===== src/rtl/if_stage.sv =====
// Instruction-fetch stage: PC register, early j/jal resolution, and IF/ID pipeline register.
// Next-PC priority is reset > redirect > stall > jump > pc+4.
module if_stage #(
    parameter logic [31:0] RESET_PC = 32'h00000000,
    parameter logic [31:0] NOP_WORD = 32'h00000000
) (
    input  logic        clk,
    input  logic        reset,
    input  logic        stall,
    input  logic        redirect,
    input  logic [31:0] redirect_pc,
    output logic [31:0] imem_addr,
    input  logic [31:0] imem_rdata,
    output logic [31:0] ifid_instr,
    output logic [31:0] ifid_pc4,
    output logic        ifid_valid,
    output logic [31:0] fetch_count
);

    logic [31:0] r_pc;
    logic [31:0] r_ifid_instr;
    logic [31:0] r_ifid_pc4;
    logic        r_ifid_valid;
    logic [31:0] r_fetch_count;

    logic [31:0] w_pc4;
    logic        w_is_jump;
    logic [31:0] w_jump_target;
    logic [31:0] w_pc_next;

    assign w_pc4         = r_pc + 32'd4;
    assign w_is_jump     = (imem_rdata[31:26] == 6'b000010) || (imem_rdata[31:26] == 6'b000011);
    assign w_jump_target = {w_pc4[31:28], imem_rdata[25:0], 2'b00};

    always_comb begin
        w_pc_next = w_pc4;
        if (redirect) begin
            // Redirect targets are forced word-aligned on load.
            w_pc_next = {redirect_pc[31:2], 2'b00};
        end else if (stall) begin
            w_pc_next = r_pc;
        end else if (w_is_jump) begin
            w_pc_next = w_jump_target;
        end
    end

    always_ff @(posedge clk) begin
        if (reset) begin
            r_pc          <= RESET_PC;
            r_ifid_instr  <= NOP_WORD;
            r_ifid_pc4    <= '0;
            r_ifid_valid  <= 1'b0;
            r_fetch_count <= '0;
        end else begin
            r_pc <= w_pc_next;
            if (redirect) begin
                r_ifid_instr <= NOP_WORD;
                r_ifid_pc4   <= '0;
                r_ifid_valid <= 1'b0;
            end else if (!stall) begin
                r_ifid_instr  <= imem_rdata;
                r_ifid_pc4    <= w_pc4;
                r_ifid_valid  <= 1'b1;
                r_fetch_count <= r_fetch_count + 32'd1;
            end
        end
    end

    assign imem_addr   = r_pc;
    assign ifid_instr  = r_ifid_instr;
    assign ifid_pc4    = r_ifid_pc4;
    assign ifid_valid  = r_ifid_valid;
    assign fetch_count = r_fetch_count;

endmodule


===== config.mk =====
export PLATFORM = asap7
export DESIGN_NAME = if_stage
export DESIGN_NICKNAME = d
export VERILOG_FILES = /design/src/rtl/if_stage.sv
export SDC_FILE = /design/constraint.sdc
export NUM_CORES = 1
export LEC_CHECK = 0
export BUFFER_PORTS_ARGS = -buffer_cell BUFx2_ASAP7_75t_R
export CORE_MARGIN = 2.5
export CORE_UTILIZATION = 55
export CORNER = BC
export DETAILED_ROUTE_END_ITERATION = 16
export PLACE_DENSITY = 0.87
export SYNTH_ARGS = -nofsm -noshare
export SYNTH_HDL_FRONTEND = slang
export SYNTH_SLANG_ARGS = --single-unit

===== constraint.sdc =====
# times in ps, capacitances in fF
create_clock -name clk -period 270 [get_ports clk]
set_clock_uncertainty 20 [all_clocks]
set_input_delay 13.5 -clock clk [delete_from_list [all_inputs] [get_ports clk]]
set_output_delay 13.5 -clock clk [all_outputs]
set_load 3 [all_outputs]

===== asap7_excerpts/config.mk =====
# Some lines of asap7/config.mk
# A value set with ?= is a default, which the design's own settings replace.
export DONT_USE_CELLS          = *x1p*_ASAP7* *xp*_ASAP7*
export DONT_USE_CELLS          += SDF* ICG*
export PLACE_DENSITY ?= 0.60
export MIN_ROUTING_LAYER       ?= M2
export MIN_CLK_ROUTING_LAYER   ?= M4
export MAX_ROUTING_LAYER       ?= M7

===== asap7_excerpts/tech.lef =====
# Some lines of asap7/lef/asap7_tech_1x_201209.lef
LAYER M1
  TYPE ROUTING ;
  DIRECTION VERTICAL ;
  PITCH 0.036 ;
  WIDTH 0.018 ;
END M1
LAYER M2
  TYPE ROUTING ;
  DIRECTION HORIZONTAL ;
  WIDTH 0.018 ;
  PITCH 0.045 0.036 ;
END M2
LAYER M3
  TYPE ROUTING ;
  DIRECTION VERTICAL ;
  PITCH 0.036 ;
  WIDTH 0.018 ;
END M3
LAYER M4
  TYPE ROUTING ;
  DIRECTION HORIZONTAL ;
  PITCH 0.048 ;
  WIDTH 0.024 ;
END M4
LAYER M5
  TYPE ROUTING ;
  DIRECTION VERTICAL ;
  PITCH 0.048 ;
  WIDTH 0.024 ;
END M5
LAYER M6
  TYPE ROUTING ;
  DIRECTION HORIZONTAL ;
  PITCH 0.064 ;
  WIDTH 0.032 ;
END M6
LAYER M7
  TYPE ROUTING ;
  DIRECTION VERTICAL ;
  PITCH 0.064 ;
  WIDTH 0.032 ;
  TYPE ROUTING ;
  DIRECTION VERTICAL ;
END M7
# Some lines of asap7/lef/asap7sc7p5t_28_R_1x_220121a.lef
SITE asap7sc7p5t
  CLASS CORE ;
  SIZE 0.054 BY 0.270 ;
END asap7sc7p5t

===== asap7_excerpts/setRC.tcl =====
# Some lines of asap7/setRC.tcl
# kohm/um and fF/um, for estimates until the routed wires are extracted.
set_layer_rc -layer M2 -resistance 4.62311E-02 -capacitance 1.84542E-01
set_layer_rc -layer M3 -resistance 3.63251E-02 -capacitance 1.53955E-01
set_layer_rc -layer M4 -resistance 2.03083E-02 -capacitance 1.89434E-01
set_layer_rc -layer M5 -resistance 1.93005E-02 -capacitance 1.71593E-01
set_layer_rc -layer M6 -resistance 1.18619E-02 -capacitance 1.76146E-01
set_layer_rc -layer M7 -resistance 1.25311E-02 -capacitance 1.47030E-01
set_wire_rc -signal -resistance 3.23151E-02 -capacitance 1.73323E-01
set_wire_rc -clock -resistance 5.13971E-02 -capacitance 1.44549E-01

===== asap7_excerpts/cells.lib =====
/* An excerpt, not the whole library; the values are those that the flow read. Cells: for some kinds
   of gate, the type with the most total area after synthesis (run 1). Some cells of the worst setup
   path after synthesis (run 1) are included. Some of that path's arcs have their delay table, with
   only the index points near the path's slews and loads. Where several tables fit an arc's edges,
   the slowest sets its delay; tables that set no delay on this path are left out. Further tables
   are examples, with their first few index points only. Units and nominal conditions, the same in
   each file, are given once. Other cells, attributes and tables are omitted. */
/* asap7/lib/NLDM/asap7sc7p5t_AO_RVT_FF_nldm_211120.lib.gz */
library (asap7sc7p5t_AO_RVT_FF_nldm_211120) {
  delay_model : table_lookup;
  capacitive_load_unit (1,ff);
  leakage_power_unit : "1pW";
  time_unit : "1ps";
  voltage_unit : "1V";
  nom_temperature : 0;
  nom_voltage : 0.77;
  operating_conditions (PVT_0P77V_0C) {
    process : 1;
    temperature : 0;
    voltage : 0.77;
  }
  lu_table_template (delay_template_7x7_x1) {
    variable_1 : input_net_transition;
    variable_2 : total_output_net_capacitance;
  }
  cell (AO221x1_ASAP7_75t_R) {
    area : 0.1458;
    pin (Y) {
      direction : output;
      function : "(A1 * A2) + (B1 * B2) + (C)";
      max_capacitance : 46.08;
      timing () {
        related_pin : "A1";
        timing_sense : positive_unate;
        timing_type : combinational;
        when : "(A2 * B1 * !B2 * !C)";
        cell_fall (delay_template_7x7_x1) {
          index_1 ("5, 10, 20");
          index_2 ("0.72, 1.44, 2.88");
          values ( \
            "20.4788, 23.0244, 27.2727", \
            "21.4212, 23.9677, 28.2232", \
            "23.1006, 25.6388, 29.881" \
          );
        }
      }
    }
    pin (A1) {
      direction : input;
      capacitance : 0.524398;
      rise_capacitance : 0.51688;
      fall_capacitance : 0.524398;
    }
    pin (A2) {
      direction : input;
      capacitance : 0.490212;
      rise_capacitance : 0.487368;
      fall_capacitance : 0.490212;
    }
    pin (B1) {
      direction : input;
      capacitance : 0.570435;
      rise_capacitance : 0.570421;
      fall_capacitance : 0.570435;
    }
    pin (B2) {
      direction : input;
      capacitance : 0.537586;
      rise_capacitance : 0.537586;
      fall_capacitance : 0.532511;
    }
    pin (C) {
      direction : input;
      capacitance : 0.534412;
      rise_capacitance : 0.526688;
      fall_capacitance : 0.534412;
    }
  }
}
/* asap7/lib/NLDM/asap7sc7p5t_INVBUF_RVT_FF_nldm_220122.lib.gz */
library (asap7sc7p5t_INVBUF_RVT_FF_nldm_211120) {
  lu_table_template (delay_template_7x7_x1) {
    variable_1 : input_net_transition;
    variable_2 : total_output_net_capacitance;
  }
  cell (BUFx3_ASAP7_75t_R) {
    area : 0.08748;
    pin (Y) {
      direction : output;
      function : "A";
      max_capacitance : 92.16;
      timing () {
        related_pin : "A";
        timing_sense : positive_unate;
        timing_type : combinational;
        cell_fall (delay_template_7x7_x1) {
          index_1 ("10, 20");
          index_2 ("5.76, 11.52");
          values ( \
            "18.1104, 22.91", \
            "21.196, 26.0084" \
          );
        }
      }
    }
    pin (A) {
      direction : input;
      capacitance : 0.693513;
      rise_capacitance : 0.693366;
      fall_capacitance : 0.693513;
    }
  }
  cell (INVx1_ASAP7_75t_R) {
    area : 0.04374;
    leakage_power () {
      value : 32.6162;
    }
    pin (Y) {
      direction : output;
      function : "!A";
      max_capacitance : 46.08;
    }
    pin (A) {
      direction : input;
      capacitance : 0.683716;
      rise_capacitance : 0.683678;
      fall_capacitance : 0.683716;
    }
  }
}
/* asap7/lib/NLDM/asap7sc7p5t_OA_RVT_FF_nldm_211120.lib.gz */
library (asap7sc7p5t_OA_RVT_FF_nldm_211120) {
  cell (OA211x2_ASAP7_75t_R) {
    area : 0.11664;
    leakage_power () {
      value : 109.87;
    }
    pin (Y) {
      direction : output;
      function : "(A1 * B * C) + (A2 * B * C)";
      max_capacitance : 92.16;
    }
    pin (A1) {
      direction : input;
      capacitance : 0.541166;
      rise_capacitance : 0.536639;
      fall_capacitance : 0.541166;
    }
    pin (A2) {
      direction : input;
      capacitance : 0.570419;
      rise_capacitance : 0.570067;
      fall_capacitance : 0.570419;
    }
    pin (B) {
      direction : input;
      capacitance : 0.437017;
      rise_capacitance : 0.437017;
      fall_capacitance : 0.430291;
    }
    pin (C) {
      direction : input;
      capacitance : 0.447261;
      rise_capacitance : 0.447261;
      fall_capacitance : 0.439142;
    }
  }
}
/* asap7/lib/NLDM/asap7sc7p5t_SIMPLE_RVT_FF_nldm_211120.lib.gz */
library (asap7sc7p5t_SIMPLE_RVT_FF_nldm_250407) {
  lu_table_template (delay_template_7x7) {
    variable_1 : input_net_transition;
    variable_2 : total_output_net_capacitance;
  }
  cell (AND3x1_ASAP7_75t_R) {
    area : 0.08748;
    cell_leakage_power : 64.4823;
    leakage_power () {
      value : 64.4823;
    }
    pin (Y) {
      direction : output;
      function : "(A * B * C)";
      max_capacitance : 46.08;
    }
    pin (A) {
      direction : input;
      capacitance : 0.653322;
      rise_capacitance : 0.652422;
      fall_capacitance : 0.653322;
    }
    pin (B) {
      direction : input;
      capacitance : 0.612447;
      rise_capacitance : 0.612447;
      fall_capacitance : 0.601276;
    }
    pin (C) {
      direction : input;
      capacitance : 0.645417;
      rise_capacitance : 0.645417;
      fall_capacitance : 0.633478;
    }
  }
  cell (OR3x1_ASAP7_75t_R) {
    area : 0.08748;
    cell_leakage_power : 72.8067;
    leakage_power () {
      value : 72.8067;
    }
    pin (Y) {
      direction : output;
      function : "(A) + (B) + (C)";
      max_capacitance : 46.08;
    }
    pin (A) {
      direction : input;
      capacitance : 0.653695;
      rise_capacitance : 0.653695;
      fall_capacitance : 0.652467;
    }
    pin (B) {
      direction : input;
      capacitance : 0.613187;
      rise_capacitance : 0.60146;
      fall_capacitance : 0.613187;
    }
    pin (C) {
      direction : input;
      capacitance : 0.646268;
      rise_capacitance : 0.633163;
      fall_capacitance : 0.646268;
    }
  }
  cell (OR4x1_ASAP7_75t_R) {
    area : 0.10206;
    pin (Y) {
      direction : output;
      function : "(A) + (B) + (C) + (D)";
      max_capacitance : 46.08;
      timing () {
        related_pin : "B";
        timing_sense : positive_unate;
        timing_type : combinational;
        cell_fall (delay_template_7x7) {
          index_1 ("5, 10, 20, 40");
          index_2 ("2.88, 5.76, 11.52");
          values ( \
            "31.3224, 39.2383, 53.3601", \
            "32.2623, 40.1823, 54.3012", \
            "34.3977, 42.3257, 56.4516", \
            "38.4304, 46.4657, 60.6175" \
          );
        }
      }
      timing () {
        related_pin : "D";
        timing_sense : positive_unate;
        timing_type : combinational;
        cell_fall (delay_template_7x7) {
          index_1 ("20, 40");
          index_2 ("0.72, 1.44");
          values ( \
            "27.7786, 30.6621", \
            "30.1552, 33.0999" \
          );
        }
      }
    }
    pin (A) {
      direction : input;
      capacitance : 0.65693;
      rise_capacitance : 0.65693;
      fall_capacitance : 0.65538;
    }
    pin (B) {
      direction : input;
      capacitance : 0.613645;
      rise_capacitance : 0.602144;
      fall_capacitance : 0.613645;
    }
    pin (C) {
      direction : input;
      capacitance : 0.612334;
      rise_capacitance : 0.599666;
      fall_capacitance : 0.612334;
    }
    pin (D) {
      direction : input;
      capacitance : 0.630443;
      rise_capacitance : 0.61667;
      fall_capacitance : 0.630443;
    }
  }
  cell (OR5x1_ASAP7_75t_R) {
    area : 0.11664;
    pin (Y) {
      direction : output;
      function : "(A) + (B) + (C) + (D) + (E)";
      max_capacitance : 46.08;
      timing () {
        related_pin : "C";
        timing_sense : positive_unate;
        timing_type : combinational;
        cell_fall (delay_template_7x7) {
          index_1 ("20, 40, 80");
          index_2 ("0.72, 1.44");
          values ( \
            "32.4741, 35.6496", \
            "35.7405, 38.9704", \
            "40.6715, 43.9765" \
          );
        }
      }
    }
    pin (A) {
      direction : input;
      capacitance : 0.56734;
      rise_capacitance : 0.56734;
      fall_capacitance : 0.565436;
    }
    pin (B) {
      direction : input;
      capacitance : 0.522478;
      rise_capacitance : 0.511084;
      fall_capacitance : 0.522478;
    }
    pin (C) {
      direction : input;
      capacitance : 0.520474;
      rise_capacitance : 0.508527;
      fall_capacitance : 0.520474;
    }
    pin (D) {
      direction : input;
      capacitance : 0.52088;
      rise_capacitance : 0.508005;
      fall_capacitance : 0.52088;
    }
    pin (E) {
      direction : input;
      capacitance : 0.561649;
      rise_capacitance : 0.547954;
      fall_capacitance : 0.561649;
    }
  }
}
/* asap7/lib/NLDM/asap7sc7p5t_SEQ_RVT_FF_nldm_220123.lib */
library (asap7sc7p5t_SEQ_RVT_FF_nldm_220123) {
  lu_table_template (delay_template_7x7) {
    variable_1 : input_net_transition;
    variable_2 : total_output_net_capacitance;
  }
  power_lut_template (passive_power_template_7x1) {
    variable_1 : input_transition_time;
  }
  cell (DFFHQNx1_ASAP7_75t_R) {
    area : 0.2916;
    leakage_power () {
      value : 150.698;
    }
    pin (QN) {
      direction : output;
      function : "IQN";
      max_capacitance : 46.08;
      timing () {
        related_pin : "CLK";
        timing_sense : non_unate;
        timing_type : rising_edge;
        cell_fall (delay_template_7x7) {
          index_1 ("5, 10");
          index_2 ("1.44, 2.88, 5.76");
          values ( \
            "35.789, 41.5655, 50.4255", \
            "37.3171, 43.095, 51.954" \
          );
        }
      }
    }
    pin (CLK) {
      direction : input;
      capacitance : 0.52201;
      rise_capacitance : 0.517449;
      fall_capacitance : 0.52201;
      internal_power () {
        when : "(!D * !QN)";
        fall_power (passive_power_template_7x1) {
          index_1 ("5, 10, 20");
          values ( \
            "0.729938, 0.724046, 0.718802" \
          );
        }
      }
    }
    pin (D) {
      direction : input;
      capacitance : 0.62135;
      rise_capacitance : 0.62135;
      fall_capacitance : 0.619256;
    }
    ff (IQN,IQNN) {
      clocked_on : "CLK";
      next_state : "!D";
    }
  }
}

Use of the excerpt's cells after synthesis (run 1):

Cells by type
* DFFHQNx1: number 129, total area 37.616 um^2
* INVx1: number 141, total area 6.167 um^2
* AND3x1: number 70, total area 6.124 um^2
* OA211x2: number 49, total area 5.715 um^2
* OR3x1: number 53, total area 4.636 um^2
* OR4x1: number 22, total area 2.245 um^2
* OR5x1: number 8, total area 0.933 um^2
* AO221x1: number 5, total area 0.729 um^2
* BUFx3: number 2, total area 0.175 um^2
* other types (24): number 349, total area 35.356 um^2
* total: number 828, total area 99.698 um^2

Cell delays on the worst setup path before layout (run 1):

Ideal clock, no wire load.

* path type: reg2reg
* launch clock arrival: 0.0 ps

Arc by arc
* DFFHQNx1: timing arc CLK to QN, edge in and out rise to fall, input transition 0.0 ps, output load 4.67 fF, arc delay 45.5 ps
* OR5x1: timing arc C to Y, edge in and out fall to fall, input transition 33.1 ps, output load 0.69 fF, arc delay 34.5 ps
* BUFx3: timing arc A to Y, edge in and out fall to fall, input transition 11.5 ps, output load 6.23 fF, arc delay 19.0 ps
* OR4x1: timing arc B to Y, edge in and out fall to fall, input transition 13.6 ps, output load 4.48 fF, arc delay 37.4 ps
* OR3x1: timing arc A to Y, edge in and out fall to fall, input transition 28.3 ps, output load 3.67 fF, arc delay 32.9 ps
* OR4x1: timing arc D to Y, edge in and out fall to fall, input transition 22.9 ps, output load 0.52 fF, arc delay 27.3 ps
* AO221x1: timing arc A1 to Y, edge in and out fall to fall, input transition 9.1 ps, output load 0.62 fF, arc delay 20.9 ps

* arrival: 217.5 ps
* data required time: 240.8 ps
* setup slack: 23.2 ps

==> impl_metrics.tcl, run 1 <==
set metrics [dict create \
    grt_usage 0.1130 \
    grt-ovfl-total 0 \
    root_buffer "BUFx4" \
    clockBufferDepth 2 \
    drive_above_1_share 0.5269 \
    drv_slew 0 \
    nNetsFinal 1319 \
    crit_type "reg2reg" \
    drtAntennaViolNets 0 \
    rsz0062_at_grt "no" \
    yosys-top-cells-area "DFFHQNx1 (38%), INVx1 (6.2%), AND3x1 (6.1%), OA211x2 (5.7%), OR3x1 (4.7%)" \
    synth_seq_cells 129 \
    whs_ps 1.714 \
    grt_max_degree 71 \
    grt_pass1_wl_um 4916 \
    start_kind "flip-flop" \
    dr.pass1.iters 4 \
    ys.warnings.count 1 \
    cts.clk_slew.worst_paths_ps 12 \
    max_cap_violations 0 \
    synth_area_leader_cell "DFFHQNx1" \
    clk_latency_ps 63 \
    synth_nets 896 \
    htree_levels 4 \
    worst_setup_path_end_kind "flip-flop" \
    coreArea_um2 177.2 \
    rows 49 \
    syn_area_um2 99.70 \
    grt_pass1_vias 8932 \
    port_buffers 194 \
    dp_hpwl_um 2057 \
    worstPathMaxFanout 10 \
    hold_violations 0 \
    max_slew_margin 0.4057 \
    via_per_inst 7.329 \
    vias 9982 \
    p_leak_uw 0.09130 \
    busiest_layer "M3" \
    synthArstFlopShare 0 \
    grt_use_m2 0.2065 \
    gp_congestion 0.5737 \
    max_freq_mhz 3722 \
    synth_flop_cell "DFFHQNx1" \
    drc 0 \
    r2r_slack_ps 1 \
    synth_cells 828 \
    crit_required_ps 304 \
    nFillCells 632 \
    grtUsagem4 0.05790 \
    setup-tns-final_ps 0 \
    outcome "finished clean" \
    synthTopCellsByCount "INVx1 (141), DFFHQNx1 (129), AND3x1 (70)" \
    routed_wl_um 3468 \
    power_density_nw_per_um2 15140 \
    fp.dieH_um 18.46 \
    multi_input_area_um2 51.48 \
    ir_drop_mv 6.323 \
    ys_types 33 \
    cts_made_buffers 17 \
    diodes 0 \
    synth.yosys.seq_area_share 0.3773 \
    dieArea_um2 340.9 \
    syn2layout_area_growth_pct 39.95 \
    setup_violations 0 \
    synth_top_area_share 0.3773 \
    seqCellArea_um2 37.62 \
    drt_iter0_drc 289 \
    synth.most_common_cell "INVx1" \
    period_share 0.9952 \
    worstPathArrival_ps 302 \
    grtUsagem3 0.2335 \
    fin_crit_ps 268.7 \
    initial_core_util 0.5627 \
    postSynthAreaPerCell_um2 0.1204 \
    io_pins 197 \
    clock-sinks 129 \
    hold_path.class "in2reg" \
    wl_per_cell_um 2.546 \
    tightest_slew_ps 190.2 \
    die_w_um 18.46 \
    cts_tree "built" \
    postLayoutCoreUtil 0.7875 \
]
state kept, by name, summed over array words and instances (netlist names):
signal       flops
fetch_count     32
ifid_instr      32
ifid_pc4        32
ifid_valid       1
imem_addr       32
where the power goes:
group	leakage [uW]	switching, uW	internal, uW	total, uW
Sequential	0.0211	18.9	748	767
Combinational	0.0636	160	169	329
Clock	0.00656	349	667	1020
Total	0.0913	529	1580	2110
cells in the final DEF, fill, tap and decap left out, types with 4 or more instances in the layout:
| cell | netlist | layout |
|---|---|---|
| OA21x2 | 27 | 27 |
| OA211x2 | 49 | 49 |
| BUFx2 | 53 | 436 |
| NAND2x1 | 35 | 35 |
| OA31x2 | 4 | 4 |
| BUFx10 | 0 | 16 |
| DFFHQNx1 | 129 | 129 |
| XNOR2x2 | 15 | 15 |
| AOI211x1 | 12 | 12 |
| BUFx3 | 2 | 24 |
| NOR2x1 | 29 | 29 |
| NOR3x1 | 8 | 8 |
| OAI21x1 | 8 | 8 |
| AND3x1 | 70 | 70 |
| AOI21x1 | 24 | 24 |
| AND4x1 | 10 | 10 |
| INVx1 | 141 | 141 |
| AO21x1 | 37 | 37 |
| OR4x1 | 22 | 21 |
| AND2x2 | 25 | 25 |
| AO221x1 | 5 | 5 |
| BUFx24 | 0 | 5 |
| OR5x1 | 8 | 8 |
| AO32x1 | 4 | 4 |
| OR3x1 | 53 | 53 |
| OR2x2 | 45 | 45 |
worst max-delay path, cell delays in order, from the launching register on:
cell      delay, ps
DFFHQNx1         45
OR5x1            47
OR4x2            45
BUFx3            25
OA21x2           21
OR3x1            24
AOI21x1          11
BUFx2            17
cell families (layout without fill, tap and decap cells):
family | count (synthesis) | count (layout) | share of synthesized area
and+or+nand+nor | 311 | 311 | 0.2881
buffers and inverters | 199 | 635 | 0.1065
AOI/OAI and AO/OA | 173 | 173 | 0.2024
DFF | 129 | 129 | 0.3773
xor gates and xnor gates | 16 | 16 | 0.02574
layout make-up:
cell class	instances	area share
clock buffers	24	0.04316
clock inverters	8	0.008673
inverters	141	0.04420
multi-input cells	500	0.3690
flip-flops and latches	129	0.2696
well taps	98	0.02048
repair buffers	462	0.2449
through the flow:
stage | cell area, um^2 | total power (uW) | setup WS (ps) | instances
CTS | 137.9 | 2087 | 6.379 | 1341
global route | 139.5 | 2141 | 1.598 | 1362
detailed placement | 114.4 | 1024 | 13.34 | 1085
floorplan | 99.70 | 956.4 | 23.24 | 828
global placement | 114.4 | 1022 | 16.61 | 1085
finish | 139.5 | 2113 | 1.309 | 1362
metal layers:
layer | part of all wire | wire [um]
M3 | 0.49 | 1686
M4 | 0.16 | 564
M7 | 0 | 0
M5 | 0.076 | 263
M2 | 0.27 | 953
M6 | 0 | 0
timing repair:
| item | CTS | global route |
|---|---|---|
| hold buffers | 224 | 18 |
| endpoints found under the setup margin | 0 | 6 |
| setup buffers | 0 | 3 |
| endpoints found under the hold margin | 92 | 11 |
| resized for setup | 0 | 1 |
final timing paths:
| check | from | to | depth (start not counted) |
|---|---|---|---|
| setup / recovery | imem_addr[4] | imem_addr[20] | 7 |
| hold / removal | redirect_pc[16] | imem_addr[16] | 6 |
| setup reg to reg | imem_addr[4] | imem_addr[20] | 7 |
| hold reg to reg | fetch_count[16] | fetch_count[16] | 1 |
Note: power is estimated with default switching activity, not from simulation.
==> run 2, diff against run 1 <==
--- a/config.mk
+++ b/config.mk
@@ -11,6 +11,7 @@
 export CORNER = BC
 export DETAILED_ROUTE_END_ITERATION = 16
 export PLACE_DENSITY = 0.87
+export SETUP_SLACK_MARGIN = 10.0
 export SYNTH_ARGS = -nofsm -noshare
 export SYNTH_HDL_FRONTEND = slang
 export SYNTH_SLANG_ARGS = --single-unit
==> run 2 against run 1 <==
Routed wire length rose by 4.4%. Total power up 0.21%. Global-route usage grew 0.29 points. Fmax up 2.6%. Non-clock buffer count is 1 higher. Register-to-register slack better by 7 ps.
==> impl_metrics.tcl, run 2 (synthesized netlist as in run 1, its figures left out) <==
set metrics [dict create \
    outcome "finished clean" \
    worstPathMaxFanout 8 \
    cts_tree "built" \
    fin_crit_ps 261.8 \
    drive_above_1_share 0.5289 \
    m3_wirelength_um 1734 \
    hold_violations 0 \
    seqCellArea_um2 37.62 \
    dieArea_um2 340.9 \
    fp.dieH_um 18.46 \
    grt_max_degree 71 \
    drc 0 \
    gp_congestion 0.5737 \
    worstHoldPathCells 6 \
    grt_pass1_vias 9014 \
    crit_path_max_incr_delay_ps 51 \
    rows 49 \
    rsz0062_at_grt "no" \
    layout_common_cells "BUFx2 (440), INVx1 (141), DFFHQNx1 (129)" \
    via_per_inst 7.466 \
    grt_pass1_wl_um 5026 \
    io_pins 197 \
    htree_levels 4 \
    syn2layout_area_growth_pct 40.01 \
    tightest_slew_ps 180.8 \
    dr.pass1.iters 4 \
    diodes 0 \
    nNetsFinal 1320 \
    nFillCells 638 \
    initial_core_util 0.5627 \
    multi_input_area_um2 51.51 \
    max_freq_mhz 3819 \
    die_w_um 18.46 \
    setup-tns-final_ps 0 \
    max_slew_margin 0.4351 \
    cts.clk_slew.worst_paths_ps 12 \
    vias 10180 \
    clock-sinks 129 \
    drt-m2-wl_um 970 \
    dp_hpwl_um 2057 \
    crit_chain "OR5x2 -> BUFx3 -> OR4x2 -> OA31x2 -> OR3x1 -> AOI21x1" \
    crit_type "reg2reg" \
    final_common_cell "BUFx2" \
    cpMaxStageDelayCell "OR5x2" \
    setup_violations 0 \
    wl_m4_um 574 \
    crit_buf_inv 1 \
    routed_wl_um 3621 \
    worstPathArrival_ps 291 \
    wl_per_cell_um 2.657 \
    crit_required_ps 299 \
    max_cap_violations 0 \
    ir_drop_mv 6.380 \
    clk_latency_ps 63 \
    drtAntennaViolNets 0 \
    clockBufferDepth 2 \
    start_kind "flip-flop" \
    path_delay_family "simple AND/OR/NAND/NOR gates" \
    power_density_nw_per_um2 15170 \
    grt-ovfl-total 0 \
    period_share 0.9698 \
    root_buffer "BUFx4" \
    finalPower_uw 2117 \
    coreArea_um2 177.2 \
    hold_path.class "in2reg" \
    ff2ff_path_depth 6 \
    worst_setup_path_end_kind "flip-flop" \
    drv_slew 0 \
    cts_made_buffers 17 \
    grt_usage 0.1159 \
    path_depth 6 \
    port_buffers 194 \
    drt_iter0_drc 288 \
    p_leak_uw 0.09109 \
]
## run 2: layout make-up
class | count | share of cell area
tap | 98 | 0.02047
clock inverter | 8 | 0.008669
multi-input combinational | 500 | 0.3690
sequential | 129 | 0.2695
clock buffer | 24 | 0.04314
inverter | 141 | 0.04418
timing repair buffer | 463 | 0.2450
## run 2: repair_timing
action,CTS,global route
cloned,0,0
setup endpoints to repair,1,15
gates resized for setup,1,2
hold buffers,226,20
endpoints found under the hold margin,92,9
setup buffers,0,0
## run 2: metal layers
metal | global-route usage | share of wire | up-vias
M1 | - | - | 3636
M2 | 0.2057 | 0.27 | 5092
M3 | 0.2416 | 0.48 | 1151
M4 | 0.05973 | 0.16 | 291
M5 | 0.05912 | 0.093 | 4
M6 | 0 | 0.00028 | 2
M7 | 0 | 0.0014 | -
## run 2: tightest hold or removal path, delay by kind of cell
kind,cells,cell delay (ps)
buffers and inverters,4,49
AOI/OAI and AO/OA,2,33
## run 2: worst paths after layout
path                                       from               to  slack (ps)
worst min-delay path              imem_rdata[6]     imem_addr[8]           2
worst max register to register     imem_addr[4]    imem_addr[23]           8
worst max-delay path               imem_addr[4]    imem_addr[23]           8
worst min register to register  fetch_count[16]  fetch_count[16]          25
## run 2: through the flow
stage	cell area (um^2)	hold slack [ps]	setup slack (ps)	util	std cells
after global placement	114.4	11.72	16.61	0.6456	1085
after floorplan	99.70	-0.6196	23.24	-	828
final	139.6	2.323	8.158	0.7879	1363
after CTS	138.1	-16.60	16.54	0.7795	1343
after global routing	139.6	1.053	8.106	0.7879	1363
after detailed placement	114.4	11.39	13.34	0.6456	1085
## run 2: report_power, final
group	leakage (uW)	switching (uW)	total, uW	internal, uW
combinational	0.0634	163	334	170
clock	0.00656	350	1020	667
sequential	0.0211	18.6	767	748
==> run 3, diff against run 2 <==
--- a/config.mk
+++ b/config.mk
@@ -10,7 +10,7 @@
 export CORE_UTILIZATION = 55
 export CORNER = BC
 export DETAILED_ROUTE_END_ITERATION = 16
-export PLACE_DENSITY = 0.87
+export PLACE_DENSITY = 0.94
 export SETUP_SLACK_MARGIN = 10.0
 export SYNTH_ARGS = -nofsm -noshare
 export SYNTH_HDL_FRONTEND = slang
==> run 3 against run 2 <==
Worst setup slack worse by 1.9 ps. Non-clock buffer count down 1. Final area shrank 0.25%. Die area unchanged. Largest cell class unchanged.
==> impl_metrics.tcl, run 3 (synthesized netlist as in run 1, its figures left out) <==
set metrics [dict create \
    wl_per_cell_um 2.750 \
    max_slew_margin 0.6379 \
    start_kind "flip-flop" \
    clock-sinks 129 \
    grt_usage 0.1190 \
    fin_crit_ps 263.7 \
    rsz0062_at_grt "no" \
    cts_made_buffers 17 \
    via_per_inst 7.622 \
    drv_slew 0 \
    die_w_um 18.46 \
    power_density_nw_per_um2 15280 \
    worstPathArrival_ps 291 \
    drive_above_1_share 0.5273 \
    layout_common_cells "BUFx2 (439), INVx1 (141), DFFHQNx1 (129)" \
    crit_required_ps 298 \
    drtAntennaViolNets 0 \
    syn2layout_area_growth_pct 39.66 \
    grt-ovfl-total 0 \
    tightest_slew_ps 115.9 \
    cpMaxStageDelayCell "OR5x1" \
    htree_levels 4 \
    crit_chain "OR5x1 -> BUFx3 -> OR4x2 -> OA21x2 -> OR3x1 -> AOI21x1" \
    cts.clk_slew.worst_paths_ps 13 \
    hold_violations 0 \
    fin_area_um2 139.2 \
    diodes 0 \
    routed_wl_um 3743 \
    holdCritStartpoint "imem_rdata[5]" \
    worst_setup_path_end_kind "flip-flop" \
    outcome "finished clean" \
    dr.pass1.iters 4 \
    fp.dieH_um 18.46 \
    dieArea_um2 340.9 \
    setup_violations 0 \
    clockBufferDepth 2 \
    path_delay_family "simple AND/OR/NAND/NOR gates" \
    hold_path.class "in2reg" \
    drt_iter0_drc 366 \
    port_buffers 194 \
    initial_core_util 0.5627 \
    grt_max_degree 73 \
    cts_tree "built" \
    m3_wirelength_um 1796 \
    setup-tns-final_ps 0 \
    rows 49 \
    drc 0 \
    final_common_cell "BUFx2" \
    gp_congestion 0.5715 \
    max_cap_violations 0 \
    drt-m2-wl_um 1017 \
    nNetsFinal 1319 \
    vias 10370 \
    postLayoutCoreUtil 0.7859 \
    whs_ps 0.3054 \
    ir_drop_mv 7.021 \
    wl_m4_um 613 \
    crit_path_max_incr_delay_ps 47 \
    crit_type "reg2reg" \
    period_share 0.9768 \
    r2r_start "imem_addr[6]" \
    max_freq_mhz 3792 \
    grt_pass1_vias 9041 \
    dp_hpwl_um 2091 \
    p_leak_uw 0.09157 \
    crit_buf_inv 1 \
    clk_latency_ps 65 \
    nFillCells 659 \
    io_pins 197 \
    grt_pass1_wl_um 5160 \
    root_buffer "BUFx4" \
    coreArea_um2 177.2 \
    place_area_um2 114.5 \
    worstPathMaxFanout 8 \
    crit_start "imem_addr[6]" \
]
## run 3: cell count changes in the layout (fill, tap and decap cells not counted), sizes merged
cell     change
CKINVDC      -2
INV          -5
BUF          +5
## run 3: worst reg2reg max path, stage delays in order (launching register included)
cell      delay (ps)
DFFHQNx1          47
OR5x1             48
BUFx3             23
OR4x2             46
OA21x2            27
OR3x1             26
AOI21x1           11
## run 3: final cells by class
cell class / count / area, um^2 / share of cell area
multi-input combinational: 500 / 51.50 / 0.3698
sequential: 129 / 37.62 / 0.2702
clock inverter: 1 / 0.1021 / 0.0007330
clock buffer: 30 / 6.707 / 0.04817
inverter: 141 / 6.167 / 0.04429
timing repair buffer: 462 / 34.29 / 0.2463
tap: 98 / 2.858 / 0.02052
## run 3: metal layers
layer,vias up,global-route usage,part of all wire
M1,3633,-,-
M2,5217,0.2227,0.27
M3,1249,0.2422,0.48
M4,271,0.05802,0.16
M5,2,0.05853,0.084
M6,2,0,0
M7,-,0,0
## run 3: worst paths after layout
path / to / slack [ps] / depth (start not counted)
worst max-delay path: ifid_pc4[15] / 6 / 6
worst min-delay path: imem_addr[7] / 0.3 / 6
worst min register to register: ifid_pc4[29] / 24 / 2
worst max register to register: ifid_pc4[15] / 6 / 6
## run 3: repair_timing
action | CTS | global route
setup endpoints to repair | 1 | 7
resized for setup | 1 | 1
endpoints found under the hold margin | 87 | 9
setup buffers | 0 | 3
pin swaps | 0 | 2
hold buffers | 224 | 18
## run 3: power breakdown
part           total, uW  switching [uW]  internal [uW]
clock               1030             320            705
sequential           768            19.5            749
combinational        335             165            169
## run 3: stage by stage
step	std cells	setup WS (ps)	total power (uW)
after floorplan	828	23.24	956.4
after global placement	1085	17.32	1023
after detailed placement	1085	16.46	1025
after CTS	1340	17.69	2092
after global routing	1361	7.254	2154
final	1361	6.275	2128
